===== config.mk =====
export PLATFORM = asap7
export DESIGN_NAME = argmax_classifier
export DESIGN_NICKNAME = d
export VERILOG_FILES = /design/src/rtl/argmax_classifier.sv
export SDC_FILE = /design/constraint.sdc
export NUM_CORES = 1
export LEC_CHECK = 0
export BUFFER_PORTS_ARGS = -buffer_cell BUFx2_ASAP7_75t_R
export CAP_MARGIN = 20
export CORE_ASPECT_RATIO = 0.7
export CORE_MARGIN = 1.2
export CORE_UTILIZATION = 50
export CORNER = WC
export DETAILED_ROUTE_END_ITERATION = 8
export PLACE_DENSITY = 0.71
export SLEW_MARGIN = 20
export SYNTH_ARGS = -nofsm -noshare
export SYNTH_HDL_FRONTEND = slang
export SYNTH_SLANG_ARGS = --single-unit

===== constraint.sdc =====
# times in ps, capacitances in fF
create_clock -name clk -period 660 [get_ports clk]
set_clock_uncertainty 20 [all_clocks]
set_input_delay 33 -clock clk [delete_from_list [all_inputs] [get_ports clk]]
set_output_delay 33 -clock clk [all_outputs]
set_load 1 [all_outputs]

===== src/rtl/argmax_classifier.sv =====
`default_nettype none
// ============================================================================
// Module   : argmax_classifier
// Brief    : Streams one frame of scores and reports the index and value of the
//            maximum, flagging length mismatches. Define ARGMAX_TOP2_EN to also
//            report the runner-up class and score.
// Revision : 1.0
// ============================================================================
module argmax_classifier #(
    parameter int DATA_W      = 8,
    parameter int NUM_CLASSES = 1024,
    parameter int IDX_W       = $clog2(NUM_CLASSES)
) (
    input  logic              clk,
    input  logic              rst,
    input  logic              in_valid,
    output logic              in_ready,
    input  logic [DATA_W-1:0] in_data,
    input  logic              in_last,
    output logic              out_valid,
    input  logic              out_ready,
    output logic [IDX_W-1:0]  out_class,
    output logic [DATA_W-1:0] out_score,
`ifdef ARGMAX_TOP2_EN
    output logic [IDX_W-1:0]  out_class2,
    output logic [DATA_W-1:0] out_score2,
`endif
    output logic              out_len_err
);

    localparam logic [IDX_W-1:0] c_LAST = IDX_W'(NUM_CLASSES - 1);
    localparam logic [IDX_W-1:0] c_ONE  = IDX_W'(1);

    typedef enum logic [0:0] {
        ACCUM = 1'b0,
        HOLD  = 1'b1
    } state_t;

    state_t            r_state;
    logic [IDX_W-1:0]  r_cnt;
    logic [DATA_W-1:0] r_max;
    logic [IDX_W-1:0]  r_idx;
    logic              r_out_valid;
    logic [IDX_W-1:0]  r_out_class;
    logic [DATA_W-1:0] r_out_score;
    logic              r_out_len_err;

    logic              w_accept;
    logic              w_first;
    logic              w_gt;
    logic              w_at_end;
    logic              w_close;
    logic [DATA_W-1:0] w_max_nxt;
    logic [IDX_W-1:0]  w_idx_nxt;

    assign in_ready = (r_state == ACCUM) && !rst;
    assign w_accept = in_valid && in_ready;
    assign w_first  = (r_cnt == '0);
    assign w_gt     = (in_data > r_max);
    assign w_at_end = (r_cnt == c_LAST);
    assign w_close  = w_accept && (in_last || w_at_end);

    // The first beat of a frame loads unconditionally; strict compare keeps the lower index on ties.
    assign w_max_nxt = (w_first || w_gt) ? in_data : r_max;
    assign w_idx_nxt = w_first ? '0 : (w_gt ? r_cnt : r_idx);

`ifdef ARGMAX_TOP2_EN
    logic [DATA_W-1:0] r_max2;
    logic [IDX_W-1:0]  r_idx2;
    logic              r_sec_vld;
    logic [IDX_W-1:0]  r_out_class2;
    logic [DATA_W-1:0] r_out_score2;
    logic [DATA_W-1:0] w_max2_nxt;
    logic [IDX_W-1:0]  w_idx2_nxt;
    logic              w_sec_vld_nxt;

    always_comb begin
        w_max2_nxt    = r_max2;
        w_idx2_nxt    = r_idx2;
        w_sec_vld_nxt = r_sec_vld;
        if (w_first) begin
            w_max2_nxt    = '0;
            w_idx2_nxt    = '0;
            w_sec_vld_nxt = 1'b0;
        end else if (w_gt) begin
            w_max2_nxt    = r_max;
            w_idx2_nxt    = r_idx;
            w_sec_vld_nxt = 1'b1;
        end else if (!r_sec_vld || (in_data > r_max2)) begin
            w_max2_nxt    = in_data;
            w_idx2_nxt    = r_cnt;
            w_sec_vld_nxt = 1'b1;
        end
    end

    always_ff @(posedge clk or posedge rst) begin
        if (rst) begin
            r_max2       <= '0;
            r_idx2       <= '0;
            r_sec_vld    <= 1'b0;
            r_out_class2 <= '0;
            r_out_score2 <= '0;
        end else if (w_accept) begin
            r_max2    <= w_max2_nxt;
            r_idx2    <= w_idx2_nxt;
            r_sec_vld <= w_sec_vld_nxt;
            if (w_close) begin
                r_out_class2 <= w_idx2_nxt;
                r_out_score2 <= w_max2_nxt;
            end
        end
    end

    assign out_class2 = r_out_class2;
    assign out_score2 = r_out_score2;
`endif

    always_ff @(posedge clk or posedge rst) begin
        if (rst) begin
            r_state       <= ACCUM;
            r_cnt         <= '0;
            r_max         <= '0;
            r_idx         <= '0;
            r_out_valid   <= 1'b0;
            r_out_class   <= '0;
            r_out_score   <= '0;
            r_out_len_err <= 1'b0;
        end else begin
            case (r_state)
                ACCUM: begin
                    if (w_accept) begin
                        r_max <= w_max_nxt;
                        r_idx <= w_idx_nxt;
                        if (w_close) begin
                            r_cnt         <= '0;
                            r_out_class   <= w_idx_nxt;
                            r_out_score   <= w_max_nxt;
                            r_out_len_err <= in_last ^ w_at_end;
                            r_out_valid   <= 1'b1;
                            r_state       <= HOLD;
                        end else begin
                            r_cnt <= r_cnt + c_ONE;
                        end
                    end
                end
                HOLD: begin
                    if (out_ready) begin
                        r_out_valid <= 1'b0;
                        r_state     <= ACCUM;
                    end
                end
                default: r_state <= ACCUM;
            endcase
        end
    end

    assign out_valid   = r_out_valid;
    assign out_class   = r_out_class;
    assign out_score   = r_out_score;
    assign out_len_err = r_out_len_err;

endmodule
`default_nettype wire

==> run_results.csv <==
group,metric,value,unit
clock_tree,insertion_delay,87,ps
place,buffer_ports.inserted,33,
routing,vias_per_cell,6.85,
hold_path,hold_class,"in -> reg",
place,placedInstanceArea,43.2,um2
setup_path,critical_path_arrival,589,ps
timing,fin_crit_sh,84.0,%
pwr,peakVddDrop,2500,uV
layout,fillerInstances,390,
layout,area_growth,18.7,%
place,finalWeightedCongestion,0.543,
routing,drt.antenna.violating_nets,0,
floorplanning,design.core.area,73.5,um2
timing,finalHoldViolCount,0,
pwr,total_leakage_power,417,nW
setup_path,regToRegSetupSlack,106,ps
routing,detailroute.via_count,2733,
setup_path,worst-path-max-fanout,14,
global_route,first_pass_grt_wire_length,1200,um
layout,nets,359,
synthesis,netlist.area_leader.share,47.9,%
routing,route.detailed.wl_per_inst,1.80,um
floorplanning,floorplan.die.height,9.77,um
flow_run,drv_cap,0,
floorplanning,io-pin-count,34,
routing,drcViolationCount,0,
setup_path,timing.critical_path.from_type,"flip-flop",
clock_tree,cts_hold_repair.buffers,27,
synthesis,synth_area,38.8,um2
timing,rsz0062_at_grt,"false",
timing,max_slew.worst_pin.slew,216,ps
timing,setup-violations-final,0,
timing,relSlewSlack,32.5,%
routing,drt_first_iter_violations,24,
synthesis,ys_top_cells_by_area,"DFFASRHQNx1, AOI22x1, NAND2x1",
synthesis,yosys_top_cell_by_area,"DFFASRHQNx1",
clock_tree,postCtsSetupRepairBufs,0,
timing,final_critical_period,554,ps
synthesis,postSynthRegisterBits,49,
layout,finish.instance_area,46.1,um2
timing,report.final.slew_viol_count,0,
layout,layout.cells.most_common,"BUFx2",
layout,final_core_area_utilization,62.6,%
synthesis,ys_warn_count,1,
place,final_hpwl_from_detailed_placement,502,um
clock_tree,ctsLongestPathBuffers,2,
clock_tree,total_cts_buffers,5,
global_route,gr-total-overflow,0,
pwr,post-layout-total-power,0.288,mW
floorplanning,floorplan.rows,26,
clock_tree,cts_num_sinks,49,
global_route,grt_usage,7.23,%
floorplanning,die_width,12.9,um
floorplanning,initial_utilization,52.8,%
clock_tree,cts.root.buffer_cell,"BUFx2",
synthesis,post_synth.cell_area_avg,0.157,um2
setup_path,path_class,"reg -> reg",
timing,totalNegativeSetupSlack,0,ps
clock_tree,htree_levels,2,
global_route,maximum_number_of_pins_on_one_net_before_global_route_repair,32,
synthesis,synth_sequential_area_ratio,47.9,%
setup_path,worst_setup_path_end_kind,"flip-flop",
floorplanning,floorplan.die_area,126,um2
layout,layout.cells.most_common_list,"BUFx2, DFFASRHQNx1, TIEHIx1",
layout,fraction_of_final_layout_cells_with_drive_strength_greater_than_1,35.7,%
routing,drt-total-wl,717,um
clock_tree,cts.repair.resized,0,
run_status,run_status,"complete, no violations",
layout,insertedDiodeCount,0,
timing,max_clock_freq,1800,MHz
synthesis,synth.distinct_cells,33,
clock_tree,tritoncts,"built",
setup_path,timing.critical_path.required,695,ps
global_route,vias_in_the_first_global_route,2460,
clock_tree,path_clk_slew,73,ps
synthesis,post_synth_inst_count,247,
routing,detailedRoute.firstPassIterationCount,3,
pwr,cellPowerDensity,6240,nW/um2
-- cell type report --
cell class | instances | area, um2 | share of cell area (%)
multi-input combinational | 149 | 17.1 | 37.1
tap | 52 | 1.52 | 3.29
clock inverter | 1 | 0.102 | 0.222
timing repair buffer | 64 | 4.67 | 10.1
clock buffer | 7 | 0.744 | 1.61
inverter | 28 | 1.24 | 2.69
tie | 49 | 2.14 | 4.65
sequential | 49 | 18.6 | 40.3
-- flip-flops by register name, indices dropped and copies added (netlist names) --
register and count:
r_cnt 10, r_max 8, out_score 8, out_class 10
out_valid 1, r_state 1, r_idx 10, out_len_err 1
-- per-layer routing --
metal  up-vias  global-route usage [%]  routed length, um  part of all wire [%]
M3         180                    12.7                321                    45
M6           0                       0                  0                     0
M5           0                    1.94                 18                   2.5
M2        1539                    18.7                301                    42
M7           -                       0                  0                     0
M1         990                       -                  -                     -
M4          24                    2.21                 76                    11
-- critical path: stages, from the launching register on --
cell and delay (ps):
DFFASRHQNx1 130, XOR2x2 62, AND5x1 63, AND3x1 51
AOI21x1 41, BUFx2 75, OA21x2 54, AOI22x1 22
-- where the power goes --
part	switching, mW	internal, mW
clock network	0.0227	0.0160
logic	0.0567	0.0622
registers	0.0287	0.101
-- stage by stage --
stage	setup WS, ps	cells	hold WS, ps
3_3_place_gp	132	364	34.7
3_5_place_dp	124	364	35.8
5_1_grt	91.4	399	5.07
6_report	106	399	8.29
2_1_floorplan	59.7	295	5.52
4_1_cts	111	399	8.51
-- kinds of logic (layout without fill, tap and decap cells) --
family,Yosys count,in the layout,share of synthesized area [%]
fa+ha+maj,1,1,0.338
compound gates,69,69,22.8
other cells,1,49,0.113
buf+inv,48,100,8.00
xor+xnor,11,11,4.74
flops,49,49,47.9
simple gates,68,68,16.1
-- Yosys cell counts, drive strengths merged --
cell type   n
OR4         2
MAJ         1
AND4        4
OA21       16
OA211       2
NAND3       1
XNOR2       3
DFFASRHQN  49
BUF        20
AO211       2
AND3       11
TIEHI       1
AOI22      15
AO32        5
NAND2      23
OR5         2
INV        28
AOI21       6
NOR2        2
XOR2        8
AND5        1
AO221       6
OAI21      13
OR2         8
OAI22       4
AND2        7
OR3         7
-- path summary, 6_finish.rpt --
path | startpoint | end | depth (start not counted)
max | r_max[0] | out_score[5] | 7
min | in_data[2] | r_max[2] | 4
max reg2reg | r_max[0] | out_score[5] | 7
min reg2reg | out_class[8] | out_class[8] | 1
max in group asynchronous | rst | out_class[0] | 6
min in group asynchronous | rst | out_score[6] | 5
(Power assumes the default switching activity.)
